**src/rtl/noc_pkg.sv**
```systemverilog
// Shared NoC definitions: flit type codes, transmit FSM encoding and the flit type width
// used by both the NI transmit side and the router input-port control.
package noc_pkg;

  localparam int NOC_TYPE_W = 2;

  typedef enum logic [NOC_TYPE_W-1:0] {
    FLIT_NONE    = 2'd0,
    FLIT_HEAD    = 2'd1,
    FLIT_PAYLOAD = 2'd2,
    FLIT_TAIL    = 2'd3
  } flit_type_e;

  typedef enum logic [1:0] {
    TX_IDLE,
    TX_HEAD,
    TX_PAYLOAD,
    TX_TAIL
  } tx_state_e;

  function automatic flit_type_e flitTypeOf(input tx_state_e s);
    case (s)
      TX_HEAD:    return FLIT_HEAD;
      TX_PAYLOAD: return FLIT_PAYLOAD;
      TX_TAIL:    return FLIT_TAIL;
      default:    return FLIT_NONE;
    endcase
  endfunction

endpackage

```
**src/rtl/flit_serializer.sv**
```systemverilog
// Phit selector for one flit: owns the phit counter (advances only on a handshake,
// wraps at the end of the flit) and muxes the current phit out of the flit word.
module flit_serializer
  import noc_pkg::*;
#(
  parameter int PHIT_WIDTH    = 32,
  parameter int PHIT_PER_FLIT = 2
) (
  input  logic                                clk,
  input  logic                                rst,
  input  logic                                advance,
  input  logic [PHIT_WIDTH*PHIT_PER_FLIT-1:0] flitWord,
  output logic [PHIT_WIDTH-1:0]               phitOut,
  output logic                                lastPhit
);

  localparam int PCW = (PHIT_PER_FLIT > 1) ? $clog2(PHIT_PER_FLIT) : 1;

  logic [PCW-1:0] phitCnt;

  assign lastPhit = (phitCnt == PCW'(PHIT_PER_FLIT - 1));

  always_ff @(posedge clk) begin
    if (rst) begin
      phitCnt <= '0;
    end else if (advance) begin
      phitCnt <= lastPhit ? '0 : phitCnt + PCW'(1);
    end
  end

  // Least-significant phit of the flit goes out first.
  always_comb begin
    phitOut = '0;
    for (int p = 0; p < PHIT_PER_FLIT; p++) begin
      if (phitCnt == PCW'(p)) begin
        phitOut = flitWord[p*PHIT_WIDTH +: PHIT_WIDTH];
      end
    end
  end

endmodule

```
**src/rtl/ni_packet_tx.sv**
```systemverilog
// NI transmit: serialises an accepted packet into head/payload/tail flits of phits.
// Optional macro NI_TX_BACK2BACK_EN: accept the next packet on the final tail handshake (no bubble).
module ni_packet_tx
  import noc_pkg::*;
#(
  parameter int PHIT_WIDTH      = 32,
  parameter int PHIT_PER_FLIT   = 2,
  parameter int FLIT_PER_PACKET = 4,
  parameter int DEST_WIDTH      = 4,
  parameter int TYPE_WIDTH      = NOC_TYPE_W
) (
  input  logic                                                        clk,
  input  logic                                                        rst,
  input  logic                                                        pkt_valid,
  output logic                                                        pkt_ready,
  input  logic [DEST_WIDTH-1:0]                                       pkt_dest,
  input  logic [PHIT_WIDTH*PHIT_PER_FLIT*(FLIT_PER_PACKET-1)-1:0]     pkt_payload,
  output logic [PHIT_WIDTH-1:0]                                       phit_out,
  output logic [TYPE_WIDTH-1:0]                                       flit_type_out,
  output logic                                                        valid_out,
  input  logic                                                        ready_out,
  output logic                                                        pkt_done
);

  localparam int FLIT_W = PHIT_WIDTH * PHIT_PER_FLIT;
  localparam int PAY_W  = FLIT_W * (FLIT_PER_PACKET - 1);
  localparam int FCW    = $clog2(FLIT_PER_PACKET);

  tx_state_e             state, stateNext;
  logic [FCW-1:0]        flitCnt, flitCntNext;
  logic [DEST_WIDTH-1:0] destReg;
  logic [PAY_W-1:0]      payloadReg;
  logic [FLIT_W-1:0]     flitWord;
  logic [PHIT_WIDTH-1:0] phitSel;
  logic                  accept;
  logic                  handshake;
  logic                  lastPhit;
  logic                  flitDone;
  logic                  lastFlitDone;

  // valid_out comes straight from the state register so a ready that depends on valid cannot loop.
  assign valid_out    = (state != TX_IDLE);
  assign handshake    = valid_out & ready_out;
  assign flitDone     = handshake & lastPhit;
  assign lastFlitDone = flitDone & (state == TX_TAIL);
  assign pkt_done     = lastFlitDone;

`ifdef NI_TX_BACK2BACK_EN
  assign pkt_ready = ~rst & ((state == TX_IDLE) | lastFlitDone);
`else
  assign pkt_ready = ~rst & (state == TX_IDLE);
`endif

  assign accept = pkt_valid & pkt_ready;

  always_comb begin
    stateNext   = state;
    flitCntNext = flitCnt;
    case (state)
      TX_IDLE: begin
        if (accept) begin
          stateNext   = TX_HEAD;
          flitCntNext = '0;
        end
      end
      TX_HEAD: begin
        if (flitDone) begin
          flitCntNext = flitCnt + FCW'(1);
          stateNext   = (FLIT_PER_PACKET == 2) ? TX_TAIL : TX_PAYLOAD;
        end
      end
      TX_PAYLOAD: begin
        if (flitDone) begin
          flitCntNext = flitCnt + FCW'(1);
          if (flitCnt == FCW'(FLIT_PER_PACKET - 2)) begin
            stateNext = TX_TAIL;
          end
        end
      end
      TX_TAIL: begin
        if (flitDone) begin
          stateNext   = TX_IDLE;
          flitCntNext = '0;
`ifdef NI_TX_BACK2BACK_EN
          if (accept) begin
            stateNext = TX_HEAD;
          end
`endif
        end
      end
      default: begin
        stateNext   = TX_IDLE;
        flitCntNext = '0;
      end
    endcase
  end

  always_ff @(posedge clk) begin
    if (rst) begin
      state   <= TX_IDLE;
      flitCnt <= '0;
    end else begin
      state   <= stateNext;
      flitCnt <= flitCntNext;
    end
  end

  // Packet capture: data registers carry no reset, they are qualified by state.
  always_ff @(posedge clk) begin
    if (accept) begin
      destReg    <= pkt_dest;
      payloadReg <= pkt_payload;
    end
  end

  // Head flit carries only the zero-extended destination; flit f>=1 maps to payload slot f-1.
  always_comb begin
    flitWord = '0;
    if (state == TX_HEAD) begin
      flitWord[DEST_WIDTH-1:0] = destReg;
    end else if (state != TX_IDLE) begin
      for (int f = 1; f < FLIT_PER_PACKET; f++) begin
        if (flitCnt == FCW'(f)) begin
          flitWord = payloadReg[(f-1)*FLIT_W +: FLIT_W];
        end
      end
    end
  end

  flit_serializer #(
    .PHIT_WIDTH    (PHIT_WIDTH),
    .PHIT_PER_FLIT (PHIT_PER_FLIT)
  ) uSer (
    .clk      (clk),
    .rst      (rst),
    .advance  (handshake),
    .flitWord (flitWord),
    .phitOut  (phitSel),
    .lastPhit (lastPhit)
  );

  assign phit_out      = valid_out ? phitSel : '0;
  assign flit_type_out = TYPE_WIDTH'(flitTypeOf(state));

endmodule

```
**config.mk**
```make
export PLATFORM = ihp-sg13g2
export DESIGN_NAME = ni_packet_tx
export DESIGN_NICKNAME = d
export VERILOG_FILES = /design/src/rtl/noc_pkg.sv /design/src/rtl/flit_serializer.sv /design/src/rtl/ni_packet_tx.sv
export SDC_FILE = /design/constraint.sdc
export NUM_CORES = 1
export LEC_CHECK = 0
export BUFFER_PORTS_ARGS = -buffer_cell sg13g2_buf_2
export CAP_MARGIN = 20
export CORE_UTILIZATION = 44
export DETAILED_ROUTE_END_ITERATION = 10
export PLACE_DENSITY = 0.78
export SLEW_MARGIN = 25
export SYNTH_ARGS = -nofsm -noshare
export SYNTH_HDL_FRONTEND = slang
export SYNTH_SLANG_ARGS = --single-unit
export TNS_END_PERCENT = 30
```
**constraint.sdc**
```tcl
create_clock -name clk -period 2.63 [get_ports clk]
set_clock_uncertainty 0.05 [all_clocks]
set_input_delay 0.1315 -clock clk [delete_from_list [all_inputs] [get_ports clk]]
set_output_delay 0.1315 -clock clk [all_outputs]
set_load 0.01 [all_outputs]
```
# Yosys cells after proc, flatten, opt, wreduce, memory -nomap -nowiden
# Cells that the tools add are included.
totals:
  register_bits: 201
  input_bits: 200
  output_inout_bits: 37
  elab_cells: 48
op_classes:
  n_addsub: 2
  eq_ne: 12
  mux: 18
  n_bitwise: 6
  n_reduce_logical: 5
ops:
  columns: ["op", "count"]
  rows:
  - ["64-bit 2-to-1 mux", 3]
  - ["32-bit 2-to-1 mux", 2]
  - ["60-bit 2-to-1 mux", 1]
  - ["2-bit 2-to-1 mux", 7]
  - ["2-bit case mux with 3 select lines", 2]
  - ["2-bit != test, second input constant", 5]
  - ["2-bit == test, second input constant", 4]
  - ["2-bit case mux with 4 select lines", 1]
  - ["1-bit bitwise AND", 5]
  - ["5-bit AND reduction", 1]
  - ["2-bit by 1-bit == test with 1-bit output, second input constant", 2]
  - ["4-bit 2-to-1 mux", 1]
  - ["3-bit AND reduction", 1]
  - ["2-bit by 1-bit adder with 2-bit output, second input constant", 1]
  - ["2-bit logical NOT", 1]
  - ["2-bit by 1-bit != test with 1-bit output, second input constant", 1]
  - ["2-bit nonzero test", 1]
  - ["2-bit OR reduction", 1]
  - ["1-bit adder, second input constant", 1]
  - ["1-bit 2-to-1 mux", 1]
  - ["1-bit inverter", 1]

# Depth between registers and ports, before layout
# Gate-level depths: netlist (run 1).
logic_depth:
  ltp_word: 7
  depth_mapped: 9
  ltp_nobuf: 4

# Hierarchy
# A second synthesis (run 1) with hierarchy kept.
unflattened:
  hier_cells: 749
  area_unflattened_um2: 18179.6
modules_own_cells:
  columns: ["mod", "instances", "cells_per_inst", "area_per_inst_um2", "seq_area_each_um2"]
  rows:
  - ["ni_packet_tx", 1, 709, 17335.9, 9797.8]
  - ["flit_serializer", 1, 40, 843.7, 49.0]

# Worst setup path after synthesis (run 1)
# No wires, ideal clock.
synth_path:
  path_kind: "reg-to-reg"
  start: "register state[0]"
  end: "register payloadReg[30]"
  setup_time_ps: 118
  arrival_ps: 1014
  required_ps: 2462
  path_slack_ps: 1448
  stages_incl_launch_ff: 10
  n_path_buf: 5
  period_less_slack_ps: 1182
  cell_sequence: "dfrbpq_1 -> buf_8 -> or2_1 -> buf_4 -> nor2_2 -> nand2_2 -> buf_8 -> buf_16 -> buf_16 -> mux2_1"
synth_via:
  elab_chain_len: 3
synth_rtl:
  columns: ["item", "line_no", "text"]
  rows:
  - ["start, declared", "ni_packet_tx.sv:29", "tx_state_e state, stateNext;"]
  - ["start signal, assigned", "ni_packet_tx.sv:103", "state <= stateNext;"]
  - ["2-bit logical NOT", "ni_packet_tx.sv:51", "assign pkt_ready = ~rst & (state == TX_IDLE);"]
  - ["1-bit bitwise AND", "ni_packet_tx.sv:51", null]
  - ["via pkt_ready", "ni_packet_tx.sv:15", "output logic pkt_ready,"]
  - ["1-bit bitwise AND", "ni_packet_tx.sv:54", "assign accept = pkt_valid & pkt_ready;"]
  - ["end signal, assigned", "ni_packet_tx.sv:112", "payloadReg <= pkt_payload;"]
  - ["end, declared", "ni_packet_tx.sv:32", "logic [PAY_W-1:0] payloadReg;"]
# The timed path passes the listed nets, and every way through them passes these cells.
# A chain may end at the register's enable or synchronous reset.

# Worst setup path after layout (run 1)
layout_path:
  start: "register flitCnt[1]"
  end: "output port phit_out[21]"
layout_via:
  elab_chain_len: 7
  elab_cells_between_ends: 9
  cone_classes: "3 x eq/ne; 6 x mux"
layout_rtl:
  columns: ["item", "line_no", "text"]
  rows:
  - ["start, declared", "ni_packet_tx.sv:30", "logic [FCW-1:0] flitCnt, flitCntNext;"]
  - ["start signal, assigned", "ni_packet_tx.sv:104", "flitCnt <= flitCntNext;"]
  - ["2-bit by 1-bit == test with 1-bit output", "ni_packet_tx.sv:123", "if (flitCnt == FCW'(f)) begin"]
  - ["64-bit 2-to-1 mux (2 in series)", "ni_packet_tx.sv:123", null]
  - ["64-bit 2-to-1 mux *", "ni_packet_tx.sv:123", null]
  - ["60-bit 2-to-1 mux *", "ni_packet_tx.sv:119", "if (state == TX_HEAD) begin"]
  - ["32-bit 2-to-1 mux *", "flit_serializer.sv:35", "if (phitCnt == PCW'(p)) begin"]
  - ["32-bit 2-to-1 mux *", "ni_packet_tx.sv:142", "assign phit_out = valid_out ? phitSel : '0;"]
  - ["end, declared", "ni_packet_tx.sv:18", "output logic [PHIT_WIDTH-1:0] phit_out,"]
# Every way passes the cells marked *; elsewhere a longest branch is shown, timed or not.

==> metrics.csv, run 1 <==
metric,value,unit
status,"finished, final reports clean",
hpwl,28270,um
cap_violations,0,
multi_input_area,6300,sq um
start_util,45.28,%
port_buffers,236,
finalNonFillerCells,1353,
postSynthCellCount,657,
crit_required,2.45,ns
hold_slack,0.02867,ns
max-vdd-ir-drop,8.565,mV
rsz0062_at_grt,false,
cp.arrival,1.77,ns
first_pass_iters,4,
wl_metal3,17100,um
finalSetupViolCount,0,
core_area,38030,sq um
numClockSinks,201,
root_buffer,buf_8,
syn2layout_area_growth,45.51,%
netlist_area,17220,sq um
wl,41870,um
relSlewSlack,81.54,%
hold_path.class,in2reg,
die_w,232.8,um
cts_resized,0,
globalplace.congestion,0.5495,
drt-metal2-wl,23630,um
via_count,7444,
initialDrtViolationCount,426,
antenna_found_initial,0,
wl_per_cell,30.94,um
grt_pass1_vias,8144,
register_area,9847,sq um
grt_pass1_wl,61800,um
nNetsFinal,1551,
endpoint_kind,output pin,
cts_tree,done,
power_density,349.6,nW/um^2
grt_max_degree,9,
dp_cells,1122,
clock_path_buffers,3,
die_area,54210,sq um
viasPerCell,5.502,
tightest_slew,0.4629,ns
drc,0,
worstSetupStartpointType,register,
ant_nets,0,
clk_pin_slew,0.03,ns
worstPathMaxFanout,8,
yosysSeqAreaShare,57.17,%
n_antenna_cell,0,
finalHoldViolCount,0,
drv_fanout,0,
crit_type,reg2out,
synth_warnings,1,
track_usage,9.991,%
period_needed,1.950,ns
tns,0,ns
rows,51,
taps,0,
fillers,1622,
max_clock_freq,512.9,MHz
period_share,74.13,%
ys.flop_type,dfrbpq_1,
grt_overflow_total,0,
synth_cell_types,27,
ioPinCount,237,
cts_buffers,31,
h-tree-depth,2,
syn_avg_cell_area,26.21,sq um
dr_wl_metal4,1138,um
drive_above_1_share,20.99,%
slew_violations,0,
clock_latency,0.30,ns
power_leakage,1059,nW
die_h,232.8,um
ys_ff_latch,201,
## what timing repair did
item,CTS,global route
hold buffers,196,0
endpoints found under the hold margin,198,0
setup buffers,0,0
## final cells by class
class	count	area share (%)
tie cells	201	5.821
multi-input cells	394	25.14
flip-flops and latches	201	39.29
clock buffers	34	5.720
inverters	3	0.06516
clock inverters	1	0.02172
repair buffers	519	23.94
## power by group
group          internal (mW)  total, mW  switching (mW)
combinational          0.689       1.02           0.330
clock                   1.73       2.63           0.900
sequential              4.88       5.11           0.229
## cell usage after synthesis (2+ instances only)
master	number	area share, %
buf_2	14	0.74
nand2_1	3	0.13
a22oi_1	4	0.25
nor2_1	4	0.17
buf_4	7	0.59
buf_1	19	0.80
a21oi_1	7	0.37
inv_1	3	0.095
nor3_1	31	1.6
buf_16	12	3.2
buf_8	6	0.82
nor2b_1	5	0.26
a221oi_1	60	5.1
or3_1	4	0.29
dfrbpq_1	201	57
xnor2_1	2	0.17
o21ai_1	5	0.26
mux2_1	261	27
## logic make-up after synthesis
kind of cell	count (synthesis)	share of synthesized area (%)
muxes	261	27.50
xor gates and xnor gates	2	0.1686
other	1	0.04214
DFF	201	57.17
and+or+nand+nor	54	2.897
AOI/OAI and AO/OA	77	6.015
buffers and inverters	61	6.205
## worst paths after layout
kind | start | endpoint | slack (ns) | depth (start not counted)
max | flitCnt[1] | phit_out[21] | 0.68 | 6
min | pkt_payload[39] | payloadReg[39] | 0.03 | 2
max reg2reg | state[1] | payloadReg[167] | 1.04 | 7
min reg2reg | payloadReg[123] | payloadReg[123] | 0.26 | 1
## critical path: stages, from the launching register on
cell and delay (ns):
dfrbpq_1 0.24, nor2b_1 0.39, buf_4 0.26, buf_1 0.14, a221oi_1 0.13, nor3_1 0.17
buf_2 0.13
## sequential cells by signal, indices dropped and copies added (netlist names)
register       cells
destReg            4
flitCnt            2
payloadReg       192
state              2
uSer.lastPhit      1
## through the flow
stage	total power [mW]	instance area (sq um)	util [%]	worst slack, ns
2_1_floorplan	5.693	18670	-	1.448
3_3_place_gp	5.909	20420	53.70	1.065
3_5_place_dp	5.939	20420	53.70	1.013
4_1_cts	8.746	25060	65.89	0.6836
5_1_grt	9.017	25060	65.89	0.4674
6_report	8.762	25060	65.89	0.6805
## cells in the final DEF, fill, tap and decap left out
cell type | Yosys | routed
mux2_1 | 261 | 261
nor3_1 | 31 | 31
a21o_1 | 1 | 1
nor2_1 | 4 | 4
nor2b_1 | 5 | 5
and3_1 | 1 | 1
nand2_1 | 3 | 3
nand3_1 | 1 | 1
and2_1 | 1 | 1
tiehi | 1 | 201
nand2b_1 | 1 | 1
dlygate4sd3_1 | 0 | 196
buf_16 | 12 | 29
dfrbpq_1 | 201 | 201
nor2_2 | 1 | 1
buf_8 | 6 | 5
or2_1 | 1 | 1
a21oi_1 | 7 | 7
nand2_2 | 1 | 1
o21ai_1 | 5 | 5
buf_2 | 14 | 247
buf_1 | 19 | 75
a22oi_1 | 4 | 4
or3_1 | 4 | 4
inv_1 | 3 | 4
xnor2_1 | 2 | 2
a221oi_1 | 60 | 60
buf_4 | 7 | 1
## routing by layer
metal / track usage, % / share of wire [%] / vias to the layer above
Metal5: 0 / 0 / -
Metal4: 0.2329 / 2.7 / 0
Metal3: 14.55 / 41 / 178
Metal2: 26.49 / 56 / 3441
Metal1: - / - / 3825
No activity file was read; power rests on OpenSTA's default activity.
==> run 2: changes to the inputs <==
==> constraint.sdc (replaced) <==
create_clock -name clk -period 2 [get_ports clk]
set_clock_uncertainty 0.05 [all_clocks]
set_input_delay 0.1 -clock clk [delete_from_list [all_inputs] [get_ports clk]]
set_output_delay 0.1 -clock clk [all_outputs]
set_load 0.01 [all_outputs]
==> run 2 against run 1 <==
- core utilization rose by 0.14 points
- via count grew 0.12%
- cell area increased by 0.22%
- cell count is 0.30% higher
- clock-buffer cell count is the same
==> metrics.csv, run 2 (synthesis gave the netlist of run 1 again) <==
metric,value,unit
status,"finished, final reports clean",
hold_path.class,in2reg,
numClockSinks,201,
relSlewSlack,89.38,%
viasPerCell,5.492,
first_pass_iters,4,
wl_per_cell,30.10,um
tns,0,ns
via_count,7453,
nNetsFinal,1555,
drive_above_1_share,20.78,%
period_needed,1.775,ns
cts_tree,done,
cts_hold_buf,198,
largest_reg_flops,192,
rows,51,
clock_path_buffers,3,
clk_pin_slew,0.03,ns
hold_slack,0.05607,ns
endpoint_kind,output pin,
grt_max_degree,9,
antenna_found_initial,0,
grt_pass1_vias,8079,
root_buffer,buf_8,
crit_required,1.85,ns
taps,0,
tightest_slew,0.2663,ns
cap_violations,0,
port_buffers,236,
stdcell_area,25110,sq um
fillers,1618,
slew_violations,0,
register_area,9847,sq um
max-vdd-ir-drop,6.029,mV
grt_overflow_total,0,
initialDrtViolationCount,447,
power_leakage,1057,nW
die_area,54210,sq um
clock_latency,0.30,ns
period_share,88.74,%
track_usage,9.828,%
rsz0062_at_grt,false,
final_cell_mix,"mux2_1, buf_2, dfrbpq_1, tiehi, dlygate4sd3_1",
total_power,11.52,mW
h-tree-depth,2,
cp.arrival,1.62,ns
worstPathMaxFanout,8,
postCtsSetupRepairBufs,0,
drc,0,
grt_pass1_wl,61220,um
cts_buffers,31,
die_w,232.8,um
core_area,38030,sq um
ant_nets,0,
n_antenna_cell,0,
cts_resized,0,
final_util,66.04,%
die_h,232.8,um
finalHoldViolCount,0,
max_clock_freq,563.4,MHz
crit_type,reg2out,
wl,40840,um
start_util,45.28,%
drv_fanout,0,
multi_input_area,6300,sq um
final_common_cell,mux2_1,
max_flop_register,payloadReg,
globalplace.congestion,0.5494,
power_density,458.7,nW/um^2
worstSetupStartpointType,register,
top_regs,"payloadReg (192), destReg (4)",
hpwl,28740,um
syn2layout_area_growth,45.83,%
ioPinCount,237,
place_area,20440,sq um
finalSetupViolCount,0,
[run 2: report_power, final]
part	internal, mW	switching (mW)
Sequential	6.42	0.292
Combinational	0.911	0.436
Clock	2.28	1.19
Total	9.60	1.92
[run 2: through the flow]
step | worst slack (ns) | std cells
2_1_floorplan | 0.8185 | 857
3_3_place_gp | 0.5498 | 1124
3_5_place_dp | 0.4668 | 1124
4_1_cts | 0.2238 | 1357
5_1_grt | 0.06380 | 1357
6_report | 0.2251 | 1357
[run 2: cell type report]
type	count	area share [%]
repair buffers	523	24.11
clock inverters	1	0.02167
inverters	3	0.06502
multi-input cells	394	25.08
clock buffers	34	5.707
flip-flops and latches	201	39.21
tie cells	201	5.808
[run 2: path summary, 6_finish.rpt]
kind,from,to,slack [ns],cells after the start
min reg2reg,payloadReg[127],payloadReg[127],0.26,1
max reg2reg,state[1],payloadReg[54],0.46,7
max,flitCnt[0],phit_out[17],0.23,6
min,ready_out,flitCnt[1],0.06,4
[run 2: metal layers]
metal / up-vias / global-route usage (%) / routed length [um]
Metal1: 3834 / - / -
Metal4: 3 / 0.3132 / 1315
Metal3: 188 / 14.31 / 16710
Metal5: - / 0 / 11
Metal2: 3428 / 25.98 / 22810
[run 2: critical path, stage by stage, from the launching register on]
cell	delay, ns
dfrbpq_1	0.29
buf_4	0.19
buf_1	0.25
mux2_1	0.23
a221oi_1	0.16
nor3_1	0.09
buf_2	0.11
==> run 3: changes to the inputs <==
--- a/config.mk
+++ b/config.mk
@@ -8,7 +8,9 @@
 export BUFFER_PORTS_ARGS = -buffer_cell sg13g2_buf_2
 export CAP_MARGIN = 20
 export CORE_UTILIZATION = 44
+export CTS_BUF_LIST = sg13g2_buf_4
 export DETAILED_ROUTE_END_ITERATION = 10
+export HOLD_SLACK_MARGIN = 0.12
 export PLACE_DENSITY = 0.78
 export SLEW_MARGIN = 25
 export SYNTH_ARGS = -nofsm -noshare
==> run 3 against run 2 <==
- core utilization is 1.5 points lower
- cell count is 2.7% higher
- worst setup slack worse by 0.054 ns
- largest power group unchanged
==> metrics.csv, run 3 (synthesis gave the netlist of run 1 again) <==
metric,value,unit
register_area,9847,sq um
drv_fanout,0,
cts_tree,done,
clock_latency,0.38,ns
initialDrtViolationCount,430,
r2r_slack,0.39,ns
max_clock_freq,546.7,MHz
multi_input_area,6300,sq um
via_count,7520,
tightest_slew,0.2659,ns
period_share,91.46,%
nNetsFinal,1571,
total_power,9.970,mW
ant_nets,0,
hpwl,28740,um
wl,41170,um
crit_type,reg2out,
r2r-end,payloadReg[150],
worstPathMaxFanout,8,
drive_above_1_share,21.61,%
ioPinCount,237,
final_cell_mix,"mux2_1, buf_2, dfrbpq_1, tiehi, dlygate4sd3_1",
crit_required,1.85,ns
rsz0062_at_grt,false,
globalplace.congestion,0.5494,
first_pass_iters,4,
power_leakage,1060,nW
wl_per_cell,29.55,um
postCtsSetupRepairBufs,0,
r2r_start,state[1],
track_usage,9.901,%
grt_max_degree,9,
slew_violations,0,
hold_path.class,in2reg,
numClockSinks,201,
largest_reg_flops,192,
period_needed,1.829,ns
top_regs,"payloadReg (192), destReg (4)",
final_common_cell,mux2_1,
core_area,38030,sq um
clk_pin_slew,0.05,ns
cts_buffers,45,
status,"finished, final reports clean",
reg2reg_depth,7,
grt_overflow_total,0,
max-vdd-ir-drop,6.322,mV
antenna_found_initial,0,
drc,0,
max_flop_register,payloadReg,
die_w,232.8,um
endpoint_kind,output pin,
finalHoldViolCount,0,
whs_endpoint,uSer.lastPhit,
grt_pass1_wl,61360,um
fillers,1707,
cp.arrival,1.68,ns
die_area,54210,sq um
grt_pass1_vias,8195,
tns,0,ns
taps,0,
finalSetupViolCount,0,
n_antenna_cell,0,
root_buffer,buf_4,
holdPathStages,3,
min_from,rst,
syn2layout_area_growth,42.49,%
clock_path_buffers,3,
relSlewSlack,89.40,%
port_buffers,236,
viasPerCell,5.398,
h-tree-depth,3,
power_density,406.3,nW/um^2
rows,51,
cap_violations,0,
die_h,232.8,um
start_util,45.28,%
worstSetupStartpointType,register,
run 3: cell count changes in the layout (fill, tap and decap cells not counted), sizes merged:
cell	before	now
buf	359	374
dlygate4sd3	198	200
inv	4	23
run 3: layout make-up:
type / instances / area share (%)
tie cells: 201 / 5.945
clock buffers: 49 / 2.898
multi-input cells: 394 / 25.67
repair buffers: 525 / 24.81
inverters: 3 / 0.06654
flip-flops and latches: 201 / 40.13
clock inverters: 20 / 0.4806
run 3: timing repair:
item / CTS / global route
hold buffers: 200 / 0
setup endpoints to repair: 0 / 1
endpoints found under the hold margin: 201 / 0
gates resized for setup: 0 / 1
run 3: metal layers:
layer	routed length, um	track usage, %
Metal2	22910	25.86
Metal3	17020	14.71
Metal4	1239	0.2490
Metal5	0	0
run 3: metrics by stage:
| stage | area (sq um) | utilization, % | std cells | worst slack (ns) | hold slack, ns |
|---|---|---|---|---|---|
| after global routing | 24540 | 64.52 | 1393 | 0.0002780 | 0.1786 |
| after CTS | 24540 | 64.52 | 1393 | 0.1004 | 0.1927 |
| after global placement | 20440 | 53.75 | 1124 | 0.5498 | 0.2204 |
| final | 24540 | 64.52 | 1393 | 0.1709 | 0.2210 |
| after detailed placement | 20440 | 53.75 | 1124 | 0.4668 | 0.2231 |
| after floorplan | 18670 | - | 857 | 0.8185 | 0.1059 |
run 3: how the worst max path moves through the flow:
stage                     endpoint  slack, ns        from  cells after the start
floorplan           payloadReg[30]       0.82    state[0]                      9
global placement    payloadReg[54]       0.55    state[1]                      7
detailed placement  payloadReg[54]       0.47    state[1]                      7
CTS                   phit_out[13]       0.10  flitCnt[0]                      6
global route          phit_out[17]     0.0003  flitCnt[0]                      6
finish                phit_out[17]       0.17  flitCnt[0]                      6
run 3: critical path, cell delays in order, from the launching register on:
cell      delay (ns)
dfrbpq_1        0.29
buf_4           0.19
buf_1           0.25
mux2_1          0.22
a221oi_1        0.16
nor3_1          0.09
buf_2           0.11
run 3: power by group:
part / switching, mW / total [mW] / internal [mW]
Sequential: 0.293 / 6.69 / 6.39
Combinational: 0.433 / 1.34 / 0.911
Clock: 1.00 / 1.94 / 0.934
Total: 1.73 / 9.97 / 8.24
